$ cat src/rtl/elevator_pkg.sv
// Shared encodings for the elevator dispatcher: FSM states, one-hot controller
// commands and default timing.
package elevator_pkg;

  typedef enum logic [2:0] {
    ST_IDLE      = 3'd0,
    ST_DOOR_OPEN = 3'd1,
    ST_MOVE_UP   = 3'd2,
    ST_MOVE_DOWN = 3'd3,
    ST_ARRIVE    = 3'd4,
    ST_RECOVER   = 3'd5
  } disp_state_e;

  // Command vector bit order is {close, open, up, down, stop}.
  localparam int CMD_W = 5;
  localparam logic [CMD_W-1:0] CMD_CLOSE = 5'b10000;
  localparam logic [CMD_W-1:0] CMD_OPEN  = 5'b01000;
  localparam logic [CMD_W-1:0] CMD_UP    = 5'b00100;
  localparam logic [CMD_W-1:0] CMD_DOWN  = 5'b00010;
  localparam logic [CMD_W-1:0] CMD_STOP  = 5'b00001;

  localparam int DEF_DOOR_TICKS   = 4;
  localparam int DEF_TRAVEL_TICKS = 8;
  localparam int RECOVER_TICKS    = 2;

endpackage

$ cat src/rtl/elevator_call_register.sv
// Pending-call latch with door-side clear arbitration, plus the above/below
// reductions relative to the car's current floor.
module elevator_call_register
  import elevator_pkg::*;
#(
  parameter int NUM_FLOORS = 8,
  parameter int FLOOR_W    = 3
) (
  input  logic                  clk,
  input  logic                  rst_n,
  input  logic [NUM_FLOORS-1:0] i_call_btn,
  input  logic                  i_clr,
  input  logic [FLOOR_W-1:0]    i_cur_floor,
  output logic [NUM_FLOORS-1:0] o_pending,
  output logic                  o_above,
  output logic                  o_below
);

  logic [NUM_FLOORS-1:0] r_pending;
  logic [NUM_FLOORS-1:0] w_clr_mask;

  always_comb begin
    w_clr_mask = '0;
    o_above    = 1'b0;
    o_below    = 1'b0;
    for (int i = 0; i < NUM_FLOORS; i++) begin
      if (i_clr && (i == int'(i_cur_floor))) w_clr_mask[i] = 1'b1;
      if (r_pending[i] && (i > int'(i_cur_floor))) o_above = 1'b1;
      if (r_pending[i] && (i < int'(i_cur_floor))) o_below = 1'b1;
    end
  end

  // The clear is applied after the set, so a door-side clear beats a new press.
  always_ff @(posedge clk or negedge rst_n) begin
    if (!rst_n) begin
      r_pending <= '0;
    end else begin
      r_pending <= (r_pending | i_call_btn) & ~w_clr_mask;
    end
  end

  assign o_pending = r_pending;

endmodule

$ cat src/rtl/elevator_dispatcher.sv
// SCAN request scheduler in front of the elevator controller; drives a
// registered one-hot command vector and recovers from controller errors.
module elevator_dispatcher
  import elevator_pkg::*;
#(
  parameter int NUM_FLOORS   = 8,
  parameter int FLOOR_W      = 3,
  parameter int DOOR_TICKS   = DEF_DOOR_TICKS,
  parameter int TRAVEL_TICKS = DEF_TRAVEL_TICKS
) (
  input  logic                  clk,
  input  logic                  rst_n,
  input  logic [NUM_FLOORS-1:0] call_btn,
  input  logic                  open_btn,
  input  logic                  ctrl_error,
  output logic                  close_req,
  output logic                  open_req,
  output logic                  up_req,
  output logic                  down_req,
  output logic                  stop,
  output logic [FLOOR_W-1:0]    cur_floor,
  output logic [NUM_FLOORS-1:0] pending,
  output logic                  dir_up,
  output disp_state_e           dbg_state
);

  localparam int TMAX    = (DOOR_TICKS > TRAVEL_TICKS) ? DOOR_TICKS : TRAVEL_TICKS;
  localparam int TIMER_W = ($clog2(TMAX) > 0) ? $clog2(TMAX) : 1;

  localparam logic [TIMER_W-1:0] DOOR_LOAD   = TIMER_W'(DOOR_TICKS - 1);
  localparam logic [TIMER_W-1:0] TRAVEL_LOAD = TIMER_W'(TRAVEL_TICKS - 1);
  localparam logic [TIMER_W-1:0] REC_LOAD    = TIMER_W'(RECOVER_TICKS - 1);
  localparam logic [FLOOR_W-1:0] TOP_FLOOR   = FLOOR_W'(NUM_FLOORS - 1);

  disp_state_e          r_state;
  logic [CMD_W-1:0]     r_cmd;
  logic [TIMER_W-1:0]   r_timer;
  logic [FLOOR_W-1:0]   r_cur_floor;
  logic                 r_dir_up;

  logic [NUM_FLOORS-1:0] w_pending;
  logic                  w_above;
  logic                  w_below;
  logic                  w_here;
  logic                  w_call_here;
  logic                  w_open_now;
  logic                  w_clr;
  logic [FLOOR_W-1:0]    w_next_floor;
  logic                  w_stop_at_next;

  assign w_here      = w_pending[r_cur_floor];
  assign w_call_here = call_btn[r_cur_floor];
  assign w_open_now  = (r_state == ST_IDLE) && !ctrl_error && (w_here || open_btn);

  // The current floor's call is cleared on door entry and held clear while open.
  assign w_clr = (r_state == ST_DOOR_OPEN) || w_open_now;

  elevator_call_register #(
    .NUM_FLOORS (NUM_FLOORS),
    .FLOOR_W    (FLOOR_W)
  ) u_calls (
    .clk         (clk),
    .rst_n       (rst_n),
    .i_call_btn  (call_btn),
    .i_clr       (w_clr),
    .i_cur_floor (r_cur_floor),
    .o_pending   (w_pending),
    .o_above     (w_above),
    .o_below     (w_below)
  );

  // Floor the car reaches when the travel timer expires; saturates at the ends.
  always_comb begin
    w_next_floor = r_cur_floor;
    if ((r_state == ST_MOVE_UP) && (r_cur_floor != TOP_FLOOR)) begin
      w_next_floor = r_cur_floor + 1'b1;
    end else if ((r_state == ST_MOVE_DOWN) && (r_cur_floor != '0)) begin
      w_next_floor = r_cur_floor - 1'b1;
    end
  end

  assign w_stop_at_next = w_pending[w_next_floor] || (w_next_floor == '0) ||
                          (w_next_floor == TOP_FLOOR);

  always_ff @(posedge clk or negedge rst_n) begin
    if (!rst_n) begin
      r_state     <= ST_IDLE;
      r_cmd       <= CMD_CLOSE;
      r_timer     <= '0;
      r_cur_floor <= '0;
      r_dir_up    <= 1'b1;
    end else if (ctrl_error && (r_state != ST_RECOVER)) begin
      r_state <= ST_RECOVER;
      r_cmd   <= CMD_CLOSE;
      r_timer <= REC_LOAD;
    end else begin
      case (r_state)
        ST_IDLE: begin
          if (w_here || open_btn) begin
            r_state <= ST_DOOR_OPEN;
            r_cmd   <= CMD_OPEN;
            r_timer <= DOOR_LOAD;
          end else if (w_above && (r_dir_up || !w_below)) begin
            r_state  <= ST_MOVE_UP;
            r_cmd    <= CMD_UP;
            r_timer  <= TRAVEL_LOAD;
            r_dir_up <= 1'b1;
          end else if (w_below) begin
            r_state  <= ST_MOVE_DOWN;
            r_cmd    <= CMD_DOWN;
            r_timer  <= TRAVEL_LOAD;
            r_dir_up <= 1'b0;
          end
        end
        ST_DOOR_OPEN: begin
          if (open_btn || w_call_here) begin
            r_timer <= DOOR_LOAD;
          end else if (r_timer == '0) begin
            r_state <= ST_IDLE;
            r_cmd   <= CMD_CLOSE;
          end else begin
            r_timer <= r_timer - 1'b1;
          end
        end
        ST_MOVE_UP, ST_MOVE_DOWN: begin
          if (r_timer == '0) begin
            r_cur_floor <= w_next_floor;
            if (w_stop_at_next) begin
              r_state <= ST_ARRIVE;
              r_cmd   <= CMD_STOP;
            end else begin
              r_timer <= TRAVEL_LOAD;
            end
          end else begin
            r_timer <= r_timer - 1'b1;
          end
        end
        ST_ARRIVE: begin
          r_state <= ST_IDLE;
          r_cmd   <= CMD_CLOSE;
        end
        ST_RECOVER: begin
          if (r_timer == '0) begin
            r_state <= ST_IDLE;
            r_cmd   <= CMD_CLOSE;
          end else begin
            r_timer <= r_timer - 1'b1;
          end
        end
        default: begin
          r_state <= ST_IDLE;
          r_cmd   <= CMD_CLOSE;
          r_timer <= '0;
        end
      endcase
    end
  end

  assign {close_req, open_req, up_req, down_req, stop} = r_cmd;
  assign cur_floor = r_cur_floor;
  assign pending   = w_pending;
  assign dir_up    = r_dir_up;
  assign dbg_state = r_state;

endmodule

$ cat config.mk
export PLATFORM = ihp-sg13g2
export DESIGN_NAME = elevator_dispatcher
export DESIGN_NICKNAME = d
export VERILOG_FILES = /design/src/rtl/elevator_pkg.sv /design/src/rtl/elevator_call_register.sv /design/src/rtl/elevator_dispatcher.sv
export SDC_FILE = /design/constraint.sdc
export NUM_CORES = 1
export LEC_CHECK = 0
export BUFFER_PORTS_ARGS = -buffer_cell sg13g2_buf_2
export CAP_MARGIN = 30
export CORE_MARGIN = 25
export CORE_UTILIZATION = 50
export CTS_BUF_LIST = sg13g2_buf_2
export DETAILED_ROUTE_END_ITERATION = 12
export GPL_TIMING_DRIVEN = 0
export PLACE_DENSITY = 0.74
export SLEW_MARGIN = 20
export SYNTH_ARGS = -nofsm -noshare
export SYNTH_HDL_FRONTEND = slang
export SYNTH_SLANG_ARGS = --single-unit
$ cat constraint.sdc
create_clock -name clk -period 1.9 [get_ports clk]
set_input_delay 0.095 -clock clk [delete_from_list [all_inputs] [get_ports clk]]
set_output_delay 0.095 -clock clk [all_outputs]
set_load 0.02 [all_outputs]
$ cat ihp-sg13g2_excerpts/config.mk
# From ihp-sg13g2/config.mk (excerpt)
# The design's config.mk overrides what is set with ?=.
export DONT_USE_CELLS += \
sg13g2_lgcp_1 \
sg13g2_sighold \
sg13g2_slgcp_1 \
sg13g2_dfrbp_2
export IO_PLACER_V ?= Metal2
export IO_PLACER_H ?= Metal3
export CORE_MARGIN ?= 17.5
export PLACE_DENSITY ?= 0.65
export MIN_ROUTING_LAYER    ?= Metal2
export MAX_ROUTING_LAYER    ?= Metal5
$ cat ihp-sg13g2_excerpts/tech.lef
# From ihp-sg13g2/lef/sg13g2_tech.lef (excerpt)
LAYER Metal1
  TYPE ROUTING ;
  DIRECTION HORIZONTAL ;
  PITCH 0.42 ;
  WIDTH 0.16 ;
END Metal1
LAYER Metal2
  TYPE ROUTING ;
  DIRECTION VERTICAL ;
  PITCH 0.48 ;
  WIDTH 0.20 ;
END Metal2
LAYER Metal3
  TYPE ROUTING ;
  DIRECTION HORIZONTAL ;
  PITCH 0.42 ;
  WIDTH 0.20 ;
END Metal3
LAYER Metal4
  TYPE ROUTING ;
  DIRECTION VERTICAL ;
  PITCH 0.48 ;
  WIDTH 0.20 ;
END Metal4
LAYER Metal5
  TYPE ROUTING ;
  DIRECTION HORIZONTAL ;
  PITCH 0.42 ;
  WIDTH 0.20 ;
END Metal5
# From ihp-sg13g2/lef/sg13g2_stdcell.lef (excerpt)
SITE CoreSite
  CLASS CORE ;
  SIZE 0.48 BY 3.78 ;
END CoreSite
$ cat ihp-sg13g2_excerpts/setRC.tcl
# From ihp-sg13g2/setRC.tcl (excerpt)
# Resistance in kohm and capacitance in pF, per um of wire. Final timing uses extracted values instead.
set_layer_rc -layer Metal2 -resistance 2.53519E-03 -capacitance 1.69121E-04
set_layer_rc -layer Metal3 -resistance 1.54329E-03 -capacitance 1.82832E-04
set_layer_rc -layer Metal4 -resistance 6.31424E-04 -capacitance 1.66454E-04
set_layer_rc -layer Metal5 -resistance 6.84051E-04 -capacitance 8.57431E-05
set_wire_rc -signal -resistance 2.07259E-03 -capacitance 1.73072E-04
set_wire_rc -clock -resistance 2.48603E-03 -capacitance 1.44812E-04
$ cat ihp-sg13g2_excerpts/cells.lib
/* Excerpt of the cell library that the flow read, with its values unchanged. It holds, for a
   selection of cell families, the type with the most instances after synthesis. It also covers part
   of the worst setup path after synthesis. Delay tables are given for some arcs of that path. The
   other tables are samples, cut to their first index points. Other cells, attributes and tables are
   omitted. */
/* ihp-sg13g2/lib/sg13g2_stdcell_typ_1p20V_25C.lib */
library (sg13g2_stdcell_typ_1p20V_25C) {
  delay_model : table_lookup;
  capacitive_load_unit (1,pf);
  leakage_power_unit : "1pW";
  time_unit : "1ns";
  voltage_unit : "1V";
  nom_temperature : 25;
  nom_voltage : 1.2;
  operating_conditions (sg13g2_stdcell_typ_1p20V_25C) {
    process : 1;
    temperature : 25;
    voltage : 1.2;
  }
  power_lut_template (POWER_7x7ds1) {
    variable_1 : input_transition_time;
    variable_2 : total_output_net_capacitance;
  }
  lu_table_template (TIMING_DELAY_7x7ds1) {
    variable_1 : input_net_transition;
    variable_2 : total_output_net_capacitance;
  }
  cell (sg13g2_a21oi_1) {
    area : 9.072;
    cell_leakage_power : 114.477;
    pin (Y) {
      direction : "output";
      function : "!((A1*A2)+B1)";
      timing () {
        related_pin : "A1";
        timing_sense : negative_unate;
        timing_type : combinational;
        cell_rise (TIMING_DELAY_7x7ds1) {
          index_1 ("0.0186, 0.0966, 0.174, 0.3294, 0.6408, 1.263, 2.5074");
          index_2 ("0.001, 0.0234, 0.039, 0.0648, 0.108, 0.18, 0.3");
          values ( \
            "0.0469102, 0.178703, 0.268736, 0.417645, 0.666346, 1.08112, 1.77306", \
            "0.0726478, 0.211162, 0.301619, 0.450773, 0.700058, 1.11469, 1.80719", \
            "0.0867366, 0.238452, 0.33006, 0.479457, 0.728737, 1.14493, 1.8359", \
            "0.104241, 0.286579, 0.384197, 0.536899, 0.787412, 1.20277, 1.8944", \
            "0.123357, 0.362764, 0.476565, 0.644055, 0.90416, 1.32262, 2.015", \
            "0.142695, 0.469674, 0.613915, 0.814119, 1.10644, 1.5496, 2.25152", \
            "0.167298, 0.610371, 0.806202, 1.06678, 1.42268, 1.93598, 2.69387" \
          );
        }
      }
      internal_power () {
        related_pin : "B1";
        rise_power (POWER_7x7ds1) {
          index_1 ("0.0186, 0.0966");
          index_2 ("0.001, 0.0234, 0.039");
          values ( \
            "0.00220478, 0.00264468, 0.0026041", \
            "0.00214634, 0.00240001, 0.00244723" \
          );
        }
      }
    }
    pin (A1) {
      direction : "input";
      capacitance : 0.00301392;
    }
    pin (A2) {
      direction : "input";
      capacitance : 0.00304949;
    }
    pin (B1) {
      direction : "input";
      capacitance : 0.00287829;
    }
  }
  cell (sg13g2_dfrbpq_1) {
    area : 48.9888;
    pin (Q) {
      direction : "output";
      function : "IQ";
      timing () {
        related_pin : "CLK";
        timing_sense : non_unate;
        timing_type : rising_edge;
        cell_rise (TIMING_DELAY_7x7ds1) {
          index_1 ("0.0186, 0.0966, 0.174, 0.3294, 0.6408, 1.263, 2.5074");
          index_2 ("0.001, 0.0234, 0.039, 0.0648, 0.108, 0.18, 0.3");
          values ( \
            "0.156312, 0.221556, 0.264872, 0.336742, 0.456284, 0.655461, 0.98727", \
            "0.193883, 0.259702, 0.303134, 0.374646, 0.494267, 0.693571, 1.02603", \
            "0.219552, 0.28525, 0.328671, 0.400172, 0.519756, 0.718981, 1.05283", \
            "0.258003, 0.323679, 0.367198, 0.438686, 0.558207, 0.75734, 1.0894", \
            "0.313349, 0.378983, 0.422406, 0.494019, 0.613563, 0.812697, 1.14462", \
            "0.389671, 0.455303, 0.498808, 0.570266, 0.689911, 0.889149, 1.22102", \
            "0.492522, 0.55849, 0.601935, 0.673454, 0.793027, 0.992345, 1.32417" \
          );
        }
      }
    }
    pin (CLK) {
      direction : "input";
      capacitance : 0.00276968;
    }
    pin (D) {
      direction : "input";
      capacitance : 0.00141962;
    }
    pin (RESET_B) {
      direction : "input";
      capacitance : 0.00508666;
    }
    ff (IQ,IQN) {
      clear : "RESET_B'";
      clocked_on : "CLK";
      next_state : "D";
    }
  }
  cell (sg13g2_nor2_1) {
    area : 7.2576;
    cell_leakage_power : 82.9235;
    pin (Y) {
      direction : "output";
      function : "!(A+B)";
    }
    pin (A) {
      direction : "input";
      capacitance : 0.00304068;
    }
    pin (B) {
      direction : "input";
      capacitance : 0.00291906;
    }
  }
  cell (sg13g2_o21ai_1) {
    area : 9.072;
    cell_leakage_power : 126.64;
    pin (Y) {
      direction : "output";
      function : "!((A1+A2)*B1)";
      internal_power () {
        related_pin : "B1";
        rise_power (POWER_7x7ds1) {
          index_1 ("0.0186, 0.0966");
          index_2 ("0.001, 0.0234");
          values ( \
            "0.00172614, 0.00224959", \
            "0.00156982, 0.00200902" \
          );
        }
      }
    }
    pin (A1) {
      direction : "input";
      capacitance : 0.00337155;
    }
    pin (A2) {
      direction : "input";
      capacitance : 0.0033406;
    }
    pin (B1) {
      direction : "input";
      capacitance : 0.00320963;
    }
  }
}
Use of the excerpt's cells after synthesis
{"lib_cell": "nor2_1", "n": 32, "total_area_um2": 232.2}
{"lib_cell": "o21ai_1", "n": 29, "total_area_um2": 263.1}
{"lib_cell": "a21oi_1", "n": 26, "total_area_um2": 235.9}
{"lib_cell": "dfrbpq_1", "n": 23, "total_area_um2": 1126.7}
{"lib_cell": "other types (28)", "n": 136, "total_area_um2": 1509.2}
{"lib_cell": "all cells", "n": 246, "total_area_um2": 3367.2}

Slew, load and delay along the worst setup path after synthesis
No wires, ideal clock.
{"block": "synth_path_start", "path_type": "register -> register", "launch_clock_arrival_ns": 0.0000}
{"lib_cell": "dfrbpq_1", "pins": "CLK to Q", "edges": "rise to rise", "in_slew_ns": 0.0000, "fanout": 2, "output_load_pF": 0.0373, "arc_delay_ns": 0.2511, "t_out_ns": 0.2511}
{"lib_cell": "buf_16", "pins": "A to X", "edges": "rise to rise", "in_slew_ns": 0.1589, "fanout": 6, "output_load_pF": 0.0405, "arc_delay_ns": 0.1214, "t_out_ns": 0.3725}
{"lib_cell": "mux2_2", "pins": "S to X", "edges": "rise to fall", "in_slew_ns": 0.0306, "fanout": 1, "output_load_pF": 0.0027, "arc_delay_ns": 0.1681, "t_out_ns": 0.5406}
{"lib_cell": "mux4_1", "pins": "A0 to X", "edges": "fall to fall", "in_slew_ns": 0.0388, "fanout": 1, "output_load_pF": 0.0030, "arc_delay_ns": 0.1756, "t_out_ns": 0.7162}
{"lib_cell": "a21oi_1", "pins": "A1 to Y", "edges": "fall to rise", "in_slew_ns": 0.0388, "fanout": 4, "output_load_pF": 0.0107, "arc_delay_ns": 0.1116, "t_out_ns": 0.8278}
{"lib_cell": "and2_1", "pins": "A to X", "edges": "rise to rise", "in_slew_ns": 0.1176, "fanout": 1, "output_load_pF": 0.0027, "arc_delay_ns": 0.1094, "t_out_ns": 0.9372}
{"lib_cell": "buf_2", "pins": "A to X", "edges": "rise to rise", "in_slew_ns": 0.0285, "fanout": 6, "output_load_pF": 0.0175, "arc_delay_ns": 0.0861, "t_out_ns": 1.0233}
{"lib_cell": "nand3_1", "pins": "A to Y", "edges": "rise to fall", "in_slew_ns": 0.0473, "fanout": 4, "output_load_pF": 0.0114, "arc_delay_ns": 0.1184, "t_out_ns": 1.1417}
{"lib_cell": "o21ai_1", "pins": "B1 to Y", "edges": "fall to rise", "in_slew_ns": 0.1492, "fanout": 2, "output_load_pF": 0.0059, "arc_delay_ns": 0.0833, "t_out_ns": 1.2250}
{"lib_cell": "or2_2", "pins": "A to X", "edges": "rise to rise", "in_slew_ns": 0.0971, "fanout": 3, "output_load_pF": 0.0137, "arc_delay_ns": 0.1283, "t_out_ns": 1.3534}
{"lib_cell": "mux2_1", "pins": "S to X", "edges": "rise to fall", "in_slew_ns": 0.0439, "fanout": 1, "output_load_pF": 0.0014, "arc_delay_ns": 0.1507, "t_out_ns": 1.5040}
{"block": "synth_path_end", "arrival_ns": 1.5040, "required_ns": 1.7780, "setup_slack_ns": 0.2739}

==> impl_metrics.py <==
metrics = {
    "yosys": {
        "ys.flop_type": "dfrbpq_1",
        "avgSynthCellArea_um2": 13.7,
        "synth_xor_area_share_pct": 0,
        "synthTopCellsByArea": "dfrbpq_1 (33%), o21ai_1 (7.8%), a21oi_1 (7.0%)",
        "synth_comb_area_leader": "simple AND/OR/NAND/NOR gates",
        "synth-compound-area-share_pct": 22.6,
        "synth_seq_cells": 23,
        "synth_nets": 258,
        "synth_top_area_share_pct": 33.5,
        "synthSimpleGateAreaFrac_pct": 26.4,
        "synthMuxAreaShare_pct": 6.14,
        "yosysSeqAreaShare_pct": 33.5,
        "synth.distinct_cells": 32,
        "syn-cell-area_um2": 3370,
        "syn_inst": 246,
        "yosys_warnings": 1,
        "synth_largest_area_cell": "dfrbpq_1",
    },
    "floorplanning": {
        "taps": 0,
        "start_util_pct": 52.0,
        "die_h_um": 132,
        "core_area_um2": 6480,
        "die_w_um": 132,
        "rows": 21,
        "io_pins": 32,
        "die_area_um2": 17400,
    },
    "job": {
        "cap_violations": 0,
    },
    "grt": {
        "grt.overflow.total": 0,
        "grtUsagemetal2_pct": 17.1,
        "grt.total_usage_pct": 6.50,
        "grt-busiest-layer": "Metal2",
        "antenna_found_initial": 0,
        "grt_pass1_wl_mm": 13.1,
        "grt_pass1_vias": 2012,
        "metal3_usage_pct": 9.78,
        "metal4_usage_pct": 0,
        "grt_max_degree": 9,
    },
    "status": {
        "outcome": "finished clean",
    },
    "route": {
        "firstDrtPassIters": 4,
        "ant_nets": 0,
        "metal2_length_mm": 4.08,
        "wl_mm": 8.38,
        "wl_per_cell_um": 27.0,
        "wl_metal4_um": 693,
        "post-route-drc-count": 0,
        "metal3_wirelength_mm": 3.57,
        "viasPerCell": 6.87,
        "drt-initial-drc-count": 308,
        "vias": 2136,
    },
    "cts": {
        "htreeDepth": 2,
        "ctsHoldBuffers": 0,
        "cts_sinks": 23,
        "clkTransAtPathRegs_ns": 0.08,
        "cts_made_buffers": 5,
        "cts_tree": "built",
        "clockRootBuffer": "buf_2",
        "clk_path_buf_depth": 2,
        "clock_latency_ns": 0.21,
    },
    "layout": {
        "final_cells": 311,
        "final_core_util_pct": 63.4,
        "diodes": 0,
        "syn_to_final_growth_pct": 22.0,
        "seqCellArea_um2": 1130,
        "layout-drive-gt1-share_pct": 26.4,
        "fin_nets": 324,
        "num-fill-cells": 340,
        "multi_input_area_um2": 1920,
    },
    "timing": {
        "timing.fmax_mhz": 548,
        "drv_fanout": 0,
        "fin_crit_ns": 1.82,
        "setup_viol": 0,
        "skew_ns": 0.0168,
        "hold_viol_final": 0,
        "fin_crit_sh_pct": 96.0,
        "drv_slew": 0,
        "tightest_slew_ns": 0.418,
        "relSlewSlack_pct": 83.3,
    },
    "placement": {
        "io_buffers": 30,
        "dpl.hpwl_mm": 6.38,
        "place_inst": 294,
        "gp_congestion": 0.489,
    },
    "min_path": {
        "hp-class": "in -> reg",
    },
    "pwr": {
        "peakVddDrop_mv": 4.96,
        "power_leakage_nw": 174,
        "p_per_area_nw_per_um2": 448,
    },
    "critical_path": {
        "cp.arrival_ns": 1.92,
        "startpoint_type": "register",
        "cp.required_ns": 1.99,
        "path_max_fanout": 8,
        "cp-end-kind": "register",
        "criticalPathCategory": "reg -> reg",
    },
}
[repair_timing]
item / CTS / global route
pin swaps: 2 / 12
gates resized for setup: 17 / 26
setup buffers: 5 / 7
gates cloned: 0 / 0
endpoints found under the setup margin: 14 / 11
[stage by stage]
step                      instance area [um^2]  total power, mW  setup WS, ns  hold slack [ns]  setup TNS, ns
after floorplan                           3370             1.37         0.274            0.192              0
after global placement                    3640             1.57        0.0833            0.280              0
after detailed placement                  3770             1.60        -0.276            0.280          -2.07
after CTS                                 3920             1.78      0.000763           0.0511              0
after global routing                      4110             1.94       -0.0129           0.0389        -0.0184
final                                     4110             1.84        0.0755           0.0598              0
[sequential cells by signal, summed over array words and instances, names as in the netlist]
register and flops:
u_calls.o_pending 8, r_cmd 5, r_timer 3, dir_up 1, cur_floor 3, dbg_state 3
[worst max-delay path: stages (launching register included)]
cell and delay, ns:
dfrbpq_2 0.22, buf_16 0.08, buf_8 0.08, buf_8 0.08, inv_2 0.08, mux2_1 0.18, a21oi_1 0.08, o21ai_1 0.07
a22oi_1 0.09, o21ai_1 0.10, a221oi_1 0.16, buf_2 0.11, buf_4 0.11, and4_2 0.18, or2_1 0.07
[cell type report]
| cell class | instances | area share, % |
|---|---|---|
| Clock buffer | 5 | 1.10 |
| Timing Repair Buffer | 59 | 14.6 |
| Sequential cell | 23 | 27.6 |
| Multi-Input combinational cell | 188 | 46.7 |
| Clock inverter | 1 | 0.133 |
| Inverter | 19 | 2.61 |
| Buffer | 16 | 7.33 |
[cells by family (layout without fill, tap and decap cells)]
logic type | Yosys count | in the layout
buffers and inverters | 35 | 100
muxes | 8 | 8
and+or+nand+nor | 104 | 104
DFF | 23 | 23
AOI/OAI and AO/OA | 76 | 76
[cells in the final DEF, fill, tap and decap left out]
master    count
a21o_1        5
a21oi_1      23
a21oi_2       3
a221oi_1      7
a22oi_1       9
and2_1        3
and2_2        1
and4_2        1
buf_1        20
buf_16        2
buf_2        41
buf_4         7
buf_8        10
dfrbpq_1     20
dfrbpq_2      3
inv_1        18
inv_2         2
mux2_1        4
mux2_2        1
mux4_1        3
nand2_1      21
nand2_2       1
nand2b_1      7
nand2b_2      1
nand3_1      13
nand3b_1      3
nand4_1       4
nor2_1       28
nor2_2        4
nor2b_1       3
nor2b_2       1
nor3_1        5
nor3_2        2
nor4_1        2
nor4_2        1
o21ai_1      29
or2_1         2
or2_2         1
[path summary, 6_finish.rpt]
check / startpoint / cells after the start / slack [ns] / endpoint
worst max-delay path: cur_floor[1] / 14 / 0.08 / r_cmd[4]
worst min-delay path: call_btn[5] / 3 / 0.06 / u_calls.o_pending[5]
worst max register to register: cur_floor[1] / 14 / 0.08 / r_cmd[4]
worst min register to register: r_cmd[1] / 2 / 0.34 / r_cmd[1]
max in group asynchronous: rst_n / 3 / 1.34 / dir_up
min in group asynchronous: rst_n / 2 / 0.23 / cur_floor[0]
[synth_stat cells (2+ instances only)]
cell	count
nor2_1	32
o21ai_1	29
a21oi_1	26
dfrbpq_1	23
nand2_1	21
inv_1	17
nand3_1	13
a22oi_1	9
a221oi_1	7
nand2b_1	7
nor3_1	7
a21o_1	5
buf_1	4
buf_4	4
mux2_1	4
nand4_1	4
nor2b_1	4
and2_1	3
buf_2	3
buf_8	3
mux4_1	3
nand3b_1	3
nor4_1	3
buf_16	2
inv_2	2
or2_1	2
[power by group]
group	switching, mW	internal, mW
Clock	0.106	0.0545
Combinational	0.473	0.401
Sequential	0.0566	0.749
[metal layers]
layer | up-vias | share of wire (%)
Metal5 | - | 0.56
Metal4 | 3 | 8.3
Metal2 | 989 | 49
Metal3 | 121 | 43
Metal1 | 1023 | -
Note: power is estimated with default switching activity, not from simulation.
